`config.mk`:
```
export PLATFORM = asap7
export DESIGN_NAME = riscv_i32_mem_stage_flat
export DESIGN_NICKNAME = d
export VERILOG_FILES = /design/src/rtl/riscv_pkg.sv /design/src/rtl/riscv_i32_mem_stage_if.sv /design/src/rtl/riscv_i32_load_align.sv /design/src/rtl/riscv_i32_mem_stage.sv /design/src/flat_wrapper.sv
export SDC_FILE = /design/constraint.sdc
export NUM_CORES = 1
export LEC_CHECK = 0
export BUFFER_PORTS_ARGS = -buffer_cell BUFx4_ASAP7_75t_R
export CORE_MARGIN = 2.5
export CORE_UTILIZATION = 44
export CORNER = WC
export DETAILED_ROUTE_END_ITERATION = 10
export PLACE_DENSITY = 0.68
export SYNTH_ARGS = -nofsm -noshare
export SYNTH_HDL_FRONTEND = slang
export SYNTH_SLANG_ARGS = --single-unit
```
`constraint.sdc`:
```
# times in ps, capacitances in fF
create_clock -name clk -period 531 [get_ports clk]
set_clock_uncertainty 10 [all_clocks]
set_input_delay 106.2 -clock clk [delete_from_list [all_inputs] [get_ports clk]]
set_output_delay 106.2 -clock clk [all_outputs]
set_load 1 [all_outputs]
```
`src/rtl/riscv_pkg.sv`:
```
// Shared RISC-V i32 definitions: op codes, memory widths, cause codes and
// the data-memory request / writeback record types used by the memory stage.
package riscv_pkg;

  localparam logic [3:0] OP_LOAD  = 4'h6;
  localparam logic [3:0] OP_STORE = 4'h7;

  typedef enum logic [1:0] {
    MW_BYTE  = 2'd0,
    MW_HALF  = 2'd1,
    MW_WORD  = 2'd2,
    MW_WORD3 = 2'd3
  } mem_width_e;

  localparam logic [3:0] CAUSE_LOAD_MISALIGNED  = 4'd4;
  localparam logic [3:0] CAUSE_LOAD_FAULT       = 4'd5;
  localparam logic [3:0] CAUSE_STORE_MISALIGNED = 4'd6;
  localparam logic [3:0] CAUSE_STORE_FAULT      = 4'd7;

  typedef enum logic [1:0] {
    ST_IDLE = 2'd0,
    ST_REQ  = 2'd1,
    ST_RESP = 2'd2
  } mem_state_e;

  typedef struct packed {
    logic        valid;
    logic        read_not_write;
    logic [31:0] address;
    logic [3:0]  byte_enable;
    logic [31:0] write_data;
  } dmem_req_t;

  typedef struct packed {
    logic        valid;
    logic [4:0]  rd;
    logic        rd_written;
    logic [31:0] data;
    logic        exception;
    logic [3:0]  cause;
  } wb_t;

endpackage

```
`src/rtl/riscv_i32_mem_stage_if.sv`:
```
// Data-memory valid/ack request port plus single-cycle read response.
interface riscv_i32_mem_stage_if;
  logic        dmem_req__valid;
  logic        dmem_req__read_not_write;
  logic [31:0] dmem_req__address;
  logic [3:0]  dmem_req__byte_enable;
  logic [31:0] dmem_req__write_data;
  logic        dmem_req_ack;
  logic        dmem_resp__valid;
  logic [31:0] dmem_resp__read_data;

  modport master (
    output dmem_req__valid, dmem_req__read_not_write, dmem_req__address,
           dmem_req__byte_enable, dmem_req__write_data,
    input  dmem_req_ack, dmem_resp__valid, dmem_resp__read_data
  );

  modport slave (
    input  dmem_req__valid, dmem_req__read_not_write, dmem_req__address,
           dmem_req__byte_enable, dmem_req__write_data,
    output dmem_req_ack, dmem_resp__valid, dmem_resp__read_data
  );
endinterface

```
`src/rtl/riscv_i32_load_align.sv`:
```
// Combinational load aligner: selects the addressed byte/half/word lane of a
// word-aligned read and sign- or zero-extends it to 32 bits.
module riscv_i32_load_align
  import riscv_pkg::*;
(
  input  logic [31:0] read_data,
  input  logic [1:0]  addr_lo,
  input  logic [1:0]  width,
  input  logic        read_unsigned,
  output logic [31:0] result
);

  logic [31:0] shifted;

  always_comb begin
    shifted = read_data >> {addr_lo, 3'b000};
    result  = shifted;
    case (mem_width_e'(width))
      MW_BYTE: result = read_unsigned ? {24'h0, shifted[7:0]}
                                      : {{24{shifted[7]}}, shifted[7:0]};
      MW_HALF: result = read_unsigned ? {16'h0, shifted[15:0]}
                                      : {{16{shifted[15]}}, shifted[15:0]};
      default: result = shifted;
    endcase
  end

endmodule

```
`src/rtl/riscv_i32_mem_stage.sv`:
```
// Memory/writeback stage: issues loads/stores on the dmem port, aligns load
// data and emits one registered writeback record per accepted instruction.
module riscv_i32_mem_stage
  import riscv_pkg::*;
#(
  parameter int unsigned RESP_TIMEOUT = 255
) (
  input  logic        clk,
  input  logic        reset_n,

  input  logic        ex_valid,
  output logic        ex_ready,
  input  logic [3:0]  ex_op,
  input  logic [1:0]  ex_memory_width,
  input  logic        ex_memory_read_unsigned,
  input  logic [4:0]  ex_rd,
  input  logic        ex_rd_written,
  input  logic [31:0] alu_result__result,
  input  logic [31:0] alu_result__arith_result,
  input  logic [31:0] ex_rs2,

  riscv_i32_mem_stage_if.master dmem,

  output logic        wb__valid,
  output logic [4:0]  wb__rd,
  output logic        wb__rd_written,
  output logic [31:0] wb__data,
  output logic        wb__exception,
  output logic [3:0]  wb__cause
);

  localparam logic [7:0] TIMEOUT = 8'(RESP_TIMEOUT);

  mem_state_e  state_q, state_d;
  logic [7:0]  cnt_q, cnt_d;
  dmem_req_t   req_q, req_d;
  wb_t         wb_q, wb_d;

  logic        is_load_q, is_load_d;
  logic [1:0]  width_q, width_d;
  logic        unsigned_q, unsigned_d;
  logic [1:0]  addr_lo_q, addr_lo_d;
  logic [4:0]  rd_q, rd_d;
  logic        rd_wr_q, rd_wr_d;

  logic [31:0] load_data;
  logic        ex_is_mem;
  logic        ex_is_load;
  logic        misaligned;
  logic [3:0]  be;
  logic [31:0] wdata;

  riscv_i32_load_align u_load_align (
    .read_data     (dmem.dmem_resp__read_data),
    .addr_lo       (addr_lo_q),
    .width         (width_q),
    .read_unsigned (unsigned_q),
    .result        (load_data)
  );

  // Decode of the instruction currently offered by execute.
  always_comb begin
    ex_is_load = (ex_op == OP_LOAD);
    ex_is_mem  = ex_is_load || (ex_op == OP_STORE);
    misaligned = 1'b0;
    be         = 4'b1111;
    wdata      = ex_rs2;
    case (mem_width_e'(ex_memory_width))
      MW_BYTE: begin
        be    = 4'b0001 << alu_result__arith_result[1:0];
        wdata = {4{ex_rs2[7:0]}};
      end
      MW_HALF: begin
        misaligned = alu_result__arith_result[0];
        be         = 4'b0011 << {alu_result__arith_result[1], 1'b0};
        wdata      = {2{ex_rs2[15:0]}};
      end
      default: misaligned = (alu_result__arith_result[1:0] != 2'b00);
    endcase
  end

  always_comb begin
    state_d    = state_q;
    cnt_d      = cnt_q;
    req_d      = req_q;
    wb_d       = '0;
    is_load_d  = is_load_q;
    width_d    = width_q;
    unsigned_d = unsigned_q;
    addr_lo_d  = addr_lo_q;
    rd_d       = rd_q;
    rd_wr_d    = rd_wr_q;

    case (state_q)
      ST_IDLE: begin
        cnt_d = '0;
        req_d = '0;
        if (ex_valid) begin
          is_load_d  = ex_is_load;
          width_d    = ex_memory_width;
          unsigned_d = ex_memory_read_unsigned;
          addr_lo_d  = alu_result__arith_result[1:0];
          rd_d       = ex_rd;
          rd_wr_d    = ex_rd_written;
          if (!ex_is_mem) begin
            wb_d.valid      = 1'b1;
            wb_d.rd         = ex_rd;
            wb_d.rd_written = ex_rd_written;
            wb_d.data       = alu_result__result;
          end else if (misaligned) begin
            wb_d.valid     = 1'b1;
            wb_d.rd        = ex_rd;
            wb_d.exception = 1'b1;
            wb_d.cause     = ex_is_load ? CAUSE_LOAD_MISALIGNED : CAUSE_STORE_MISALIGNED;
          end else begin
            state_d              = ST_REQ;
            req_d.valid          = 1'b1;
            req_d.read_not_write = ex_is_load;
            req_d.address        = {alu_result__arith_result[31:2], 2'b00};
            req_d.byte_enable    = be;
            req_d.write_data     = ex_is_load ? '0 : wdata;
          end
        end
      end

      ST_REQ: begin
        cnt_d = cnt_q + 8'd1;
        if (dmem.dmem_req_ack) begin
          req_d = '0;
          if (is_load_q) begin
            state_d = ST_RESP;
          end else begin
            state_d    = ST_IDLE;
            wb_d.valid = 1'b1;
            wb_d.rd    = rd_q;
          end
        end else if (cnt_d >= TIMEOUT) begin
          state_d        = ST_IDLE;
          req_d          = '0;
          wb_d.valid     = 1'b1;
          wb_d.rd        = rd_q;
          wb_d.exception = 1'b1;
          wb_d.cause     = is_load_q ? CAUSE_LOAD_FAULT : CAUSE_STORE_FAULT;
        end
      end

      ST_RESP: begin
        cnt_d = cnt_q + 8'd1;
        if (dmem.dmem_resp__valid) begin
          state_d         = ST_IDLE;
          wb_d.valid      = 1'b1;
          wb_d.rd         = rd_q;
          wb_d.rd_written = rd_wr_q;
          wb_d.data       = load_data;
        end else if (cnt_d >= TIMEOUT) begin
          state_d        = ST_IDLE;
          wb_d.valid     = 1'b1;
          wb_d.rd        = rd_q;
          wb_d.exception = 1'b1;
          wb_d.cause     = CAUSE_LOAD_FAULT;
        end
      end

      default: begin
        state_d = ST_IDLE;
        req_d   = '0;
      end
    endcase
  end

  always_ff @(posedge clk or negedge reset_n) begin
    if (!reset_n) begin
      state_q    <= ST_IDLE;
      cnt_q      <= '0;
      req_q      <= '0;
      wb_q       <= '0;
      is_load_q  <= 1'b0;
      width_q    <= '0;
      unsigned_q <= 1'b0;
      addr_lo_q  <= '0;
      rd_q       <= '0;
      rd_wr_q    <= 1'b0;
    end else begin
      state_q    <= state_d;
      cnt_q      <= cnt_d;
      req_q      <= req_d;
      wb_q       <= wb_d;
      is_load_q  <= is_load_d;
      width_q    <= width_d;
      unsigned_q <= unsigned_d;
      addr_lo_q  <= addr_lo_d;
      rd_q       <= rd_d;
      rd_wr_q    <= rd_wr_d;
    end
  end

  assign ex_ready = (state_q == ST_IDLE);

  assign dmem.dmem_req__valid          = req_q.valid;
  assign dmem.dmem_req__read_not_write = req_q.read_not_write;
  assign dmem.dmem_req__address        = req_q.address;
  assign dmem.dmem_req__byte_enable    = req_q.byte_enable;
  assign dmem.dmem_req__write_data     = req_q.write_data;

  assign wb__valid      = wb_q.valid;
  assign wb__rd         = wb_q.rd;
  assign wb__rd_written = wb_q.rd_written;
  assign wb__data       = wb_q.data;
  assign wb__exception  = wb_q.exception;
  assign wb__cause      = wb_q.cause;

endmodule

```
`src/flat_wrapper.sv`:
```
// flat-port wrapper written by rule: the top's interface ports become plain ports
module riscv_i32_mem_stage_flat import riscv_pkg::*;
#(
  parameter int unsigned RESP_TIMEOUT = 255
)
  (clk, reset_n, ex_valid, ex_ready, ex_op, ex_memory_width, ex_memory_read_unsigned, ex_rd, ex_rd_written, alu_result__result, alu_result__arith_result, ex_rs2, wb__valid, wb__rd, wb__rd_written, wb__data, wb__exception, wb__cause, dmem_dmem_req__valid, dmem_dmem_req__read_not_write, dmem_dmem_req__address, dmem_dmem_req__byte_enable, dmem_dmem_req__write_data, dmem_dmem_req_ack, dmem_dmem_resp__valid, dmem_dmem_resp__read_data);
  riscv_i32_mem_stage_if dmem_i ();
  input  logic clk;
  input  logic reset_n;
  input  logic ex_valid;
  output logic ex_ready;
  input  logic [3:0] ex_op;
  input  logic [1:0] ex_memory_width;
  input  logic ex_memory_read_unsigned;
  input  logic [4:0] ex_rd;
  input  logic ex_rd_written;
  input  logic [31:0] alu_result__result;
  input  logic [31:0] alu_result__arith_result;
  input  logic [31:0] ex_rs2;
  output logic wb__valid;
  output logic [4:0] wb__rd;
  output logic wb__rd_written;
  output logic [31:0] wb__data;
  output logic wb__exception;
  output logic [3:0] wb__cause;
  output wire logic [$bits(dmem_i.dmem_req__valid)-1:0] dmem_dmem_req__valid;
  output wire logic [$bits(dmem_i.dmem_req__read_not_write)-1:0] dmem_dmem_req__read_not_write;
  output wire logic [$bits(dmem_i.dmem_req__address)-1:0] dmem_dmem_req__address;
  output wire logic [$bits(dmem_i.dmem_req__byte_enable)-1:0] dmem_dmem_req__byte_enable;
  output wire logic [$bits(dmem_i.dmem_req__write_data)-1:0] dmem_dmem_req__write_data;
  input wire logic [$bits(dmem_i.dmem_req_ack)-1:0] dmem_dmem_req_ack;
  input wire logic [$bits(dmem_i.dmem_resp__valid)-1:0] dmem_dmem_resp__valid;
  input wire logic [$bits(dmem_i.dmem_resp__read_data)-1:0] dmem_dmem_resp__read_data;
  assign dmem_dmem_req__valid = dmem_i.dmem_req__valid;
  assign dmem_dmem_req__read_not_write = dmem_i.dmem_req__read_not_write;
  assign dmem_dmem_req__address = dmem_i.dmem_req__address;
  assign dmem_dmem_req__byte_enable = dmem_i.dmem_req__byte_enable;
  assign dmem_dmem_req__write_data = dmem_i.dmem_req__write_data;
  assign dmem_i.dmem_req_ack = dmem_dmem_req_ack;
  assign dmem_i.dmem_resp__valid = dmem_dmem_resp__valid;
  assign dmem_i.dmem_resp__read_data = dmem_dmem_resp__read_data;
  riscv_i32_mem_stage #(.RESP_TIMEOUT(RESP_TIMEOUT)) u_core (.clk(clk), .reset_n(reset_n), .ex_valid(ex_valid), .ex_ready(ex_ready), .ex_op(ex_op), .ex_memory_width(ex_memory_width), .ex_memory_read_unsigned(ex_memory_read_unsigned), .ex_rd(ex_rd), .ex_rd_written(ex_rd_written), .alu_result__result(alu_result__result), .alu_result__arith_result(alu_result__arith_result), .ex_rs2(ex_rs2), .dmem(dmem_i), .wb__valid(wb__valid), .wb__rd(wb__rd), .wb__rd_written(wb__rd_written), .wb__data(wb__data), .wb__exception(wb__exception), .wb__cause(wb__cause));
endmodule
```
# ---- After elaboration in Yosys (flattened, before gate mapping)
# Index checks and enable logic that the tools add are counted.
dict set report op_classes {
  multipliers 0
  n_reduce_logical 10
  div 0
  mux 42
  n_lt_le_gt_ge 1
  addsub 1
  n_eq_ne 10
  bitwise_logic 1
  n_shift 3
}
# operator n
set ops {}
lappend ops {{70-bit two-way mux} 5}
lappend ops {{70-bit one-hot mux with 3 select lines} 1}
lappend ops {{32-bit one-hot mux with 2 select lines} 2}
lappend ops {{32-bit two-way mux} 3}
lappend ops {{33-bit two-way mux} 2}
lappend ops {{33-bit one-hot mux with 2 select lines} 1}
lappend ops {{44-bit two-way mux} 1}
lappend ops {{6-bit two-way mux} 6}
lappend ops {{32-bit by 5-bit right shift with 32-bit output} 1}
lappend ops {{5-bit two-way mux} 6}
lappend ops {{2-bit two-way mux} 9}
lappend ops {{6-bit one-hot mux with 3 select lines} 1}
lappend ops {{8-bit one-hot mux with 2 select lines} 1}
lappend ops {{5-bit one-hot mux with 3 select lines} 1}
lappend ops {{8-bit by 1-bit adder with 8-bit output (second input constant)} 1}
lappend ops {{4-bit by 3-bit equality test with 1-bit output (second input constant)} 2}
lappend ops {{8-bit >= comparator (second input constant)} 1}
lappend ops {{4-bit one-hot mux with 2 select lines} 1}
lappend ops {{2-bit by 1-bit equality test with 1-bit output (second input constant)} 3}
lappend ops {{2-bit zero test} 3}
lappend ops {{2-bit one-hot mux with 3 select lines} 1}
lappend ops {{2-bit != test (second input constant)} 2}
lappend ops {{2-bit AND reduction} 2}
lappend ops {{2-bit nonzero test} 2}
lappend ops {{other kinds (10)} 10}
dict set report word_totals {
  romBits 0
  reg_bits 136
  latchBits 0
  input_bits 146
  n_memories 0
  ramBits 0
  output_inout_bits 115
  elab_cells 87
}

# ---- Depth between registers and ports, before layout
# Gate-level depths: netlist of the first run.
dict set report logic_depth {
  word_depth 7
  depth_mapped 9
  ltp_nobuf 5
}

# ---- Cells and area by module
# Synthesis of the first run repeated with hierarchy kept, for this count alone.
dict set report hier_totals {
  cells_unflattened 797
  hier_area_um2 107.309
}
# mod cells_each seq_area_each_um2 area_each_um2 instances
set modules_own_cells {}
lappend modules_own_cells {riscv_i32_mem_stage 649 50.039 94.245 1}
lappend modules_own_cells {riscv_i32_load_align 148 0.000 13.064 1}

# ---- Worst setup path before layout of the first run
# Ideal clock, no wire load.
dict set report synth_path {
  path_kind {register to register}
  startpoint {reg u_core.cnt_q[4]}
  endpoint {reg u_core.req_q, in the netlist u_core.dmem.dmem_req__address[10]}
  required_time_ps 510.1
  n_path_buf 3
  path_slack_ps 37.2
  synth_period_minus_slack_ps 493.8
  stages_incl_launch_ff 8
  setup_time_ps 10.9
  arrival_ps 472.9
  path_cell_list {DFFASRHQNx1 -> OR4x1 -> OR5x2 -> AO21x2 -> BUFx12f -> BUFx12f -> AO32x1 -> BUFx3}
}
dict set report synth_via {
  elab_chain_cells 4
}
# element line_no
set synth_lines {}
lappend synth_lines {{start, declared} riscv_i32_mem_stage.sv:35} ;# logic [7:0] cnt_q, cnt_d;
lappend synth_lines {{start signal, assigned} riscv_i32_mem_stage.sv:185} ;# cnt_q <= cnt_d;
lappend synth_lines {{8-bit by 1-bit adder with 8-bit output} riscv_i32_mem_stage.sv:127} ;# cnt_d = cnt_q + 8'd1;
lappend synth_lines {{8-bit >= comparator} riscv_i32_mem_stage.sv:137} ;# end else if (cnt_d >= TIMEOUT) begin
lappend synth_lines {{3-bit by 2-bit != test with 1-bit output (no source line)} --}
lappend synth_lines {{2-bit AND reduction (no source line)} --}
lappend synth_lines {{end signal, assigned} riscv_i32_mem_stage.sv:186} ;# req_q <= req_d;
lappend synth_lines {{end, declared} riscv_i32_mem_stage.sv:36} ;# dmem_req_t req_q, req_d;
# No other way between the ends.
# A chain may end at the register's enable or synchronous reset.

# ---- Final worst setup path of the first run
dict set report layout_path {
  startpoint {reg u_core.state_q[1]}
  endpoint {out ex_ready}
}
dict set report layout_via {
  elab_chain_cells 1
}
# element line_no
set layout_lines {}
lappend layout_lines {{start, declared} riscv_i32_mem_stage.sv:34} ;# mem_state_e state_q, state_d;
lappend layout_lines {{start signal, assigned} riscv_i32_mem_stage.sv:184} ;# state_q <= state_d;
lappend layout_lines {{2-bit zero test} riscv_i32_mem_stage.sv:197} ;# assign ex_ready = (state_q == ST_IDLE);
lappend layout_lines {{end, declared} flat_wrapper.sv:11} ;# output logic ex_ready;
# No other way between the ends.

==> metrics.cfg, run 1 <==
[placement]
gp_congestion = 0.555
portBuffers = 257
hpwlAfterDp_um = 2350
dpl.cell_count = 1173

[cells_and_area]
layout-drive-gt1-share_pct = 37.8
regArea_um2 = 50.0
diodes = 0
multi_input_area_um2 = 36.9
fillers = 1358
area_delta_synth_final_pct = 28.5
fin_cells = 1206
fin_nets = 1227

[cts]
insertion_delay_ps = 122
post-cts-setup-buffers = 0
cts_root_buf = BUFx4
h-tree-depth = 4
clk_pin_slew_ps = 24
cts_buffer_depth = 2
clock_sinks = 132
tritoncts = built
cts_buffers = 17

[pwr]
swShare_pct = 31.2
total_power_uw = 508
ir_drop_mv = 1.68
power_density_nw_per_um2 = 3720
p_seq_share_pct = 31.0
p_leak_uw = 1.60
p_comb_share_pct = 22.7
intPower_uw = 348
p_clk_share_pct = 46.3
switchingPower_uw = 158

[outcome]
outcome = complete, no violations

[global_routing]
grtUsageTotal_pct = 8.33
grt_pass1_vias = 7642
grt_pass1_wl_um = 4430
grt_max_degree = 60
grt_remaining_overflow = 0

[drt]
dr.pass1.iters = 4
drcViolationCount = 0
wl_m4_um = 435
ant_nets = 0
initialDrtViolationCount = 298
wl_per_cell_um = 2.49
viasPerCell = 6.91
vias = 8334
wirelength_m2_um = 974
wl_um = 3010
wl_m3_um = 1230

[worst_setup_path]
crit_type = flip-flop to primary output
cp-end-kind = primary output
rrSetupSlack_ps = 35
crit_end = ex_ready
worstPathMaxFanout = 7
reg2regPathDepth = 5
critPathLaunchType = flip-flop
crit_start = u_core.state_q[1]
required_ps = 415
regToRegEndpoint = u_core.dmem.dmem_req__byte_enable[3]
arrival_ps = 391
r2r-start = u_core.cnt_q[2]

[logic_synthesis]
ys_seq_elements = 132
syn-cell-area_um2 = 106
synth_cell_types = 28
ys_warn_count = 1
async_flop_share_pct = 100
ys_seq_area_share_pct = 47.1
ys_top_cells_by_count = 148 x INVx1, 137 x BUFx2, 132 x DFFASRHQNx1
syn_area_per_cell_um2 = 0.131
synth_top_cell_by_area = DFFASRHQNx1
synth.area.top_cells = DFFASRHQNx1 47%, AO32x1 12%, BUFx2 9.4%
synth_top_flop_cell = DFFASRHQNx1
yosysTopAreaCellShare_pct = 47.1
syn_inst = 814
synth_most_common_cell = INVx1

[timing]
setup-violations-final = 0
finalCritPeriodShare_pct = 95.5
relSlewSlack_pct = 33.8
hold_violations = 0
worstMarginPinSlew_ps = 212
rsz0062_at_grt = no
setup-tns-final_ps = 0
fin_crit_ps = 507
slew_violations = 0
max_clock_freq_ghz = 1.97

[floorplanning]
start_util_pct = 45.3
coreArea_um2 = 234
die_x_um = 20.5
dieArea_um2 = 422
rows = 56
fp.dieH_um = 20.5
io_pins = 261

[min_path]
hold_path_class = primary input to flip-flop

[run]
cap_violations = 0

==> per-layer routing <==
metal  global-route usage (%)  vias to the layer above
M6                          0                        0
M1                          -                     3045
M7                          0                        -
M3                       13.7                      658
M4                       5.37                      234
M2                       16.3                     4391
M5                       6.59                        6
==> sequential cells by signal, summed over array words and instances, names as in the netlist <==
register,flops
u_core.rd_wr_q,1
u_core.dmem.dmem_req__read_not_write,1
u_core.wb__data,32
u_core.wb__valid,1
u_core.state_q,2
u_core.rd_q,5
u_core.unsigned_q,1
u_core.width_q,2
u_core.wb__cause,3
u_core.dmem.dmem_req__write_data,32
u_core.dmem.dmem_req__valid,1
u_core.wb__rd_written,1
u_core.dmem.dmem_req__address,30
u_core.is_load_q,1
u_core.cnt_q,8
u_core.dmem.dmem_req__byte_enable,4
u_core.wb__rd,5
u_core.addr_lo_q,2
==> cell type report <==
type	instances	area share (%)
clock buffer	21	2.97
clock inverter	11	1.24
inverter	149	4.79
multi-input combinational	369	27.1
sequential	132	36.7
tap	112	2.39
tie	135	4.33
timing repair buffer	277	20.6
==> how the worst min path moves through the flow <==
stage                                       from                   to  slack (ps)  cells after the start
after floorplan                          reset_n  u_core.addr_lo_q[0]          68                      0
after global placement            u_core.rd_q[0]     u_core.wb__rd[0]          89                      2
after detailed placement          u_core.rd_q[0]     u_core.wb__rd[0]          89                      2
after CTS                                reset_n  u_core.wb__data[13]           2                      1
after global routing      alu_result__result[18]  u_core.wb__data[18]           5                      2
final                     alu_result__result[18]  u_core.wb__data[18]          14                      2
==> critical path, cell delays in order, from the launching register on <==
cell	delay [ps]
DFFASRHQNx1	131
NAND2x2	58
INVx1	32
BUFx4	47
==> cell families after synthesis <==
kind of cell,Yosys count,synth area share [%]
buf+inv,311,18.1
flops,132,47.1
other cells,2,0.0823
simple gates,148,12.3
xor+xnor,3,0.453
compound gates,218,21.9
==> metrics by stage <==
| step | setup WS [ps] | hold WS (ps) | utilization [%] | area (um2) |
|---|---|---|---|---|
| 6_report | 24.1 | 13.8 | 58.2 | 136 |
| 5_1_grt | 8.20 | 5.47 | 58.2 | 136 |
| 4_1_cts | 20.5 | 2.36 | 58.2 | 136 |
| 3_5_place_dp | 44.8 | 88.7 | 55.7 | 131 |
| 3_3_place_gp | 49.2 | 88.5 | 55.7 | 131 |
| 2_1_floorplan | 37.2 | 68.0 | - | 112 |
==> layout by cell type, fill, tap and decap left out, drive strengths merged <==
cell type and n:
AND3 20, OR3 20, OAI21 4, CKINVDC 3
INV 157, AND4 4, OR4 2, XOR2 2
AOI21 2, TIEHI 132, DFFASRHQN 132, AO22 10
AO32 108, OR5 1, TIELO 3, OA21 16
NOR2 5, OR2 13, XNOR2 1, NAND2 21
BUF 298, OA211 7, AO21 71, AND2 62
==> what timing repair did <==
action	4_1_cts	5_1_grt
hold endpoints to repair	0	15
gates resized for setup	1	0
endpoints found under the setup margin	1	0
hold buffers	0	1
==> power by group through the flow <==
stage	combinational (uW)	clock, uW	sequential (uW)
finish	115	235	158
global route	121	246	158
CTS	115	237	158
detailed placement	115	0	161
global placement	115	0	161
floorplan	75.8	0	160
Power figures use the tool's default switching activity.
==> run 2: changes to the inputs <==
Settings changed: SYNTH_HIERARCHICAL set to 1, SYNTH_MINIMUM_KEEP_SIZE set to 0.
==> run 2 against run 1 <==
Against the previous run:
- worst hold slack got worse by 6.9 ps
- synthesized area increased by 1.0%
- utilization up 0.24 points
- critical path depth increased by 1
- sequential share of layout area shrank 0.92 points
- via count rose by 0.92%
- design area grew 2.6%
- die area is 0.76% higher
- synthesized cell count fell by 2.1%
- sequential cell count unchanged
- critical path type unchanged
==> metrics.cfg, run 2 <==
[logic_synthesis]
synth_top_flop_cell = DFFASRHQNx1
syn_inst = 797  ; -2.1%
synth.area.top_cells = DFFASRHQNx1 47%, AO21x1 7.8%, AND2x2 7.5%
ys_warn_count = 34  ; +33
ys_seq_elements = 132  ; unchanged
synth_top_cell_by_area = DFFASRHQNx1
ys_seq_area_share_pct = 46.6  ; -0.47 points
syn_area_per_cell_um2 = 0.135  ; +3.2%
synth_cell_types = 37  ; +32%
ys_top_cells_by_count = 141 x INVx1, 132 x DFFASRHQNx1, 96 x AO21x1
async_flop_share_pct = 100  ; unchanged
syn-cell-area_um2 = 107  ; +1.0%
synth_most_common_cell = INVx1
yosysTopAreaCellShare_pct = 46.6  ; -0.47 points

[cells_and_area]
final_common_cell = BUFx4
layout-drive-gt1-share_pct = 41.5  ; +3.7 points
fin_nets = 1258  ; +2.5%
final_cell_mix = 257 x BUFx4, 141 x INVx1, 132 x DFFASRHQNx1, 132 x TIEHIx1, 96 x AO21x1
diodes = 0  ; unchanged
area_delta_synth_final_pct = 30.4

[worst_setup_path]
required_ps = 415  ; about the same
arrival_ps = 389  ; -2 ps
crit_type = flip-flop to primary output
cp-end-kind = primary output
critPathLaunchType = flip-flop
worstPathMaxFanout = 12  ; +5

[global_routing]
grt_remaining_overflow = 0  ; unchanged
grt_pass1_vias = 7574  ; -0.89%
grt_max_degree = 73  ; +22%
grtUsageTotal_pct = 8.52  ; +0.19 points
grt_pass1_wl_um = 4520  ; +1.8%

[cts]
cts_root_buf = BUFx4
clock_sinks = 132  ; unchanged
clk_pin_slew_ps = 23  ; about the same
cts_buffer_depth = 2  ; unchanged
insertion_delay_ps = 124  ; +2 ps
h-tree-depth = 4  ; unchanged
cts_buffers = 17  ; unchanged
tritoncts = built

[drt]
wl_um = 3110  ; +3.5%
wl_per_cell_um = 2.51  ; +0.70%
dr.pass1.iters = 4  ; unchanged
initialDrtViolationCount = 279  ; -6.4%
ant_nets = 0  ; unchanged
viasPerCell = 6.79  ; -1.8%
drcViolationCount = 0  ; unchanged
vias = 8411  ; +0.92%

[pwr]
p_clk_share_pct = 46.3  ; about the same
ir_drop_mv = 1.74  ; +3.9%
p_seq_share_pct = 29.7  ; -1.3 points
switchingPower_uw = 155  ; -1.9%
p_comb_share_pct = 24.0  ; +1.3 points
power_density_nw_per_um2 = 3710  ; -0.24%
p_leak_uw = 1.70  ; +6.5%
intPower_uw = 363  ; +4.2%
swShare_pct = 29.9  ; -1.3 points

[floorplanning]
dieArea_um2 = 425  ; +0.76%
rows = 57  ; +1.8%
fp.dieH_um = 20.6  ; +0.38%
coreArea_um2 = 239  ; +2.1%
start_util_pct = 44.8  ; -0.50 points
io_pins = 261  ; unchanged
die_x_um = 20.6  ; +0.38%

[placement]
hpwlAfterDp_um = 2430  ; +3.2%
gp_congestion = 0.564  ; +1.5%
portBuffers = 257  ; unchanged

[timing]
relSlewSlack_pct = 24.2  ; -9.6 points
setup-tns-final_ps = 0  ; unchanged
hold_violations = 0  ; unchanged
setup-violations-final = 0  ; unchanged
rsz0062_at_grt = no
max_clock_freq_ghz = 1.98  ; +0.43%
hold_ws_ps = 6.91  ; -6.89 ps
finalCritPeriodShare_pct = 95.1  ; -0.41 points
slew_violations = 0  ; unchanged
fin_crit_ps = 505  ; -2.17 ps
worstMarginPinSlew_ps = 243  ; +30.8 ps

[run]
cap_violations = 0  ; unchanged

[outcome]
outcome = complete, no violations

[min_path]
hold_path_class = primary input to asynchronous set/reset pin

==> run 2: routing by layer <==
layer | wire (um) | track usage, %
M2 | 1070 | 17.2
M3 | 1320 | 14.9
M7 | 0 | 0
M6 | 0 | 0
M4 | 463 | 5.94
M5 | 255 | 4.44
==> run 2: worst max-delay path, stage by stage (launching register included) <==
cell	delay [ps]
DFFASRHQNx1	99
BUFx4f	50
NAND2x2	39
INVx1	28
BUFx4	46
==> run 2: through the flow <==
step / cells / cell area [um2] / total power, uW / util (%) / setup WS [ps]
2_1_floorplan: 930 / 113 / 240 / - / 54.3
3_3_place_gp: 1202 / 134 / 281 / 56.1 / 53.3
3_5_place_dp: 1202 / 134 / 282 / 56.1 / 51.9
4_1_cts: 1234 / 140 / 522 / 58.3 / 15.9
5_1_grt: 1239 / 140 / 537 / 58.5 / 5.18
6_report: 1239 / 140 / 520 / 58.5 / 26.3
==> run 2: power by group through the flow <==
stage | Combinational, uW | Clock, uW | Sequential, uW
finish | 125 | 241 | 154
global route | 131 | 251 | 155
CTS | 125 | 243 | 154
detailed placement | 124 | 0 | 158
global placement | 124 | 0 | 157
floorplan | 82.5 | 0 | 157
==> run 2: what timing repair did <==
action | 4_1_cts | 5_1_grt
gates resized for setup | 3 | 0
setup endpoints to repair | 1 | 1
hold buffers | 0 | 0
setup buffers | 1 | 5
pin swaps | 0 | 1
==> run 2: area by class of cell <==
cell class | count | area, um2
Clock buffer | 23 | 4.51
Clock inverter | 9 | 0.787
Fill cell | 1337 | 99.4
Inverter | 142 | 6.23
Multi-Input combinational cell | 398 | 40.4
Sequential cell | 132 | 50.0
Tap cell | 114 | 3.32
Tie cell | 135 | 5.90
Timing Repair Buffer | 286 | 28.8
==> run 2: logic make-up after synthesis <==
group / count (synthesis) / share of synthesized area (%)
XOR/XNOR: 3 / 0.448
flip-flops: 132 / 46.6
buffers and inverters: 265 / 15.6
AO/OA/AOI/OAI: 230 / 23.5
other: 2 / 0.0815
AND/OR/NAND/NOR: 165 / 13.7
==> run 2: worst paths after layout <==
path                                               from                                   to  slack (ps)  cells past startpoint
setup / recovery                      u_core/state_q[0]                             ex_ready          26                      4
hold / removal                                  reset_n    u_core/dmem.dmem_req__address[30]           7                      1
setup reg to reg                        u_core/cnt_q[2]  u_core/dmem.dmem_req__write_data[2]          44                      5
hold reg to reg                        u_core/is_load_q                    u_core/state_q[1]          76                      1
max in group asynchronous                       reset_n  u_core/dmem.dmem_req__write_data[3]         332                      2
min in group clk           alu_result__arith_result[19]    u_core/dmem.dmem_req__address[19]          10                      2
==> run 3: changes to the inputs <==
Clock period 531 ps to 620 ps, I/O delays scaled along.
==> run 3 against run 2 <==
Against the previous run:
- power down 18%
- sequential power down 14%
- global-route usage is 0.065 points higher
- critical path depth shrank 1
- critical path type unchanged
==> metrics.cfg, run 3 (synthesis results as in run 2) <==
[outcome]
outcome = complete, no violations

[cells_and_area]
diodes = 0  ; unchanged
utilization_pct = 57.7  ; -0.74 points
area_delta_synth_final_pct = 28.8
final_common_cell = BUFx4
layout-drive-gt1-share_pct = 40.7  ; -0.79 points
fin_nets = 1244  ; -1.1%
final_cell_mix = 257 x BUFx4, 141 x INVx1, 132 x DFFASRHQNx1, 132 x TIEHIx1, 96 x AO21x1

[floorplanning]
die_x_um = 20.6  ; unchanged
dieArea_um2 = 425  ; unchanged
rows = 57  ; unchanged
start_util_pct = 44.8  ; unchanged
io_pins = 261  ; unchanged
coreArea_um2 = 239  ; unchanged
fp.dieH_um = 20.6  ; unchanged

[pwr]
switchingPower_uw = 133  ; -14%
intPower_uw = 292  ; -20%
swShare_pct = 31.2  ; +1.3 points
power_density_nw_per_um2 = 3090  ; -17%
ir_drop_mv = 1.68  ; -3.3%
p_clk_share_pct = 44.3  ; -2.0 points
p_leak_uw = 1.66  ; -2.4%
p_comb_share_pct = 24.7  ; +0.7 points
p_seq_share_pct = 31.1  ; +1.4 points

[timing]
relSlewSlack_pct = 39.4  ; +15 points
setup-violations-final = 0  ; unchanged
slew_violations = 0  ; unchanged
fin_crit_ps = 555
max_clock_freq_ghz = 1.80
hold_violations = 0  ; unchanged
finalCritPeriodShare_pct = 89.6
setup-tns-final_ps = 0  ; unchanged
rsz0062_at_grt = no
worstMarginPinSlew_ps = 194  ; -48.8 ps

[cts]
clock_sinks = 132  ; unchanged
cts_buffer_depth = 2  ; unchanged
post_cts_resized = 0  ; -3
h-tree-depth = 4  ; unchanged
clk_pin_slew_ps = 24  ; about the same
insertion_delay_ps = 123  ; about the same
cts-hold-fix-buffers = 0  ; unchanged
post-cts-setup-buffers = 0  ; -1
cts_buffers = 17  ; unchanged
tritoncts = built
cts_root_buf = BUFx4

[min_path]
hold_path_class = primary input to asynchronous set/reset pin

[global_routing]
grtUsageTotal_pct = 8.59  ; +0.065 points
grt_pass1_wl_um = 4560  ; +1.0%
grt_max_degree = 61  ; -16%
grt_pass1_vias = 7674  ; +1.3%
grt_remaining_overflow = 0  ; unchanged

[drt]
initialDrtViolationCount = 285  ; +2.2%
wl_per_cell_um = 2.55  ; +1.5%
dr.pass1.iters = 4  ; unchanged
ant_nets = 0  ; unchanged
wl_um = 3120  ; +0.22%
drcViolationCount = 0  ; unchanged
viasPerCell = 6.83  ; +0.54%
vias = 8354  ; -0.68%

[worst_setup_path]
arrival_ps = 421  ; +33 ps
crit_type = flip-flop to primary output
rrSetupSlack_ps = 85  ; +42 ps
cp-end-kind = primary output
critPathLaunchType = flip-flop
regToRegEndpoint = u_core/dmem.dmem_req__write_data[20]
required_ps = 486  ; +71 ps
reg2regPathDepth = 5  ; unchanged
worstPathMaxFanout = 9  ; -3
r2r-start = u_core/cnt_q[1]

[run]
cap_violations = 0  ; unchanged

[placement]
hpwlAfterDp_um = 2420  ; -0.40%
gp_congestion = 0.558  ; -0.91%
portBuffers = 257  ; unchanged

-- run 3: power by group through the flow --
stage | clock, uW | sequential (uW) | combinational (uW)
final | 189 | 132 | 105
after global routing | 197 | 133 | 111
after CTS | 191 | 133 | 105
after detailed placement | 0 | 135 | 105
after global placement | 0 | 135 | 105
after floorplan | 0 | 135 | 70.8
-- run 3: how the worst max path moves through the flow --
stage / start / endpoint / cells after the start
finish: u_core/state_q[1] / ex_ready / 3
global route: u_core/state_q[1] / ex_ready / 3
CTS: u_core/state_q[1] / ex_ready / 3
detailed placement: u_core/cnt_q[1] / u_core/dmem.dmem_req__write_data[15] / 5
global placement: u_core/cnt_q[1] / u_core/dmem.dmem_req__write_data[21] / 5
floorplan: u_core/cnt_q[1] / u_core/dmem.dmem_req__byte_enable[0] / 7
-- run 3: critical path: stages, from the launching register on --
cell and delay, ps:
DFFASRHQNx1 145, NAND2x2 68, INVx1 35, BUFx4 48
-- run 3: area by class of cell --
cell class | instances | area [um2]
Timing Repair Buffer | 272 | 27.6
Inverter | 142 | 6.23
Tap cell | 114 | 3.32
Sequential cell | 132 | 50.0
Multi-Input combinational cell | 398 | 40.4
Clock buffer | 20 | 3.79
Tie cell | 135 | 5.90
Clock inverter | 11 | 0.962
Fill cell | 1340 | 101
-- run 3: per-stage QoR --
| stage | power, uW | setup slack [ps] | hold slack [ps] | cell area [um2] | cells |
|---|---|---|---|---|---|
| 6_report | 426 | 64.8 | 17.9 | 138 | 1224 |
| 3_5_place_dp | 241 | 95.0 | 80.0 | 133 | 1193 |
| 3_3_place_gp | 240 | 99.3 | 79.7 | 133 | 1193 |
| 4_1_cts | 429 | 59.4 | 20.4 | 138 | 1224 |
| 2_1_floorplan | 205 | 143 | 75.4 | 113 | 930 |
| 5_1_grt | 441 | 42.7 | 12.2 | 138 | 1224 |
-- run 3: layer usage --
layer / wire length [um] / vias to the layer above / share of wire, % / GRT usage (%)
M4: 445 / 176 / 14 / 5.57
M3: 1330 / 596 / 43 / 15.0
M1: - / 3092 / - / -
M7: 0 / - / 0 / 0
M5: 264 / 6 / 8.5 / 4.66
M6: 0 / 0 / 0 / 0
M2: 1080 / 4484 / 35 / 17.5
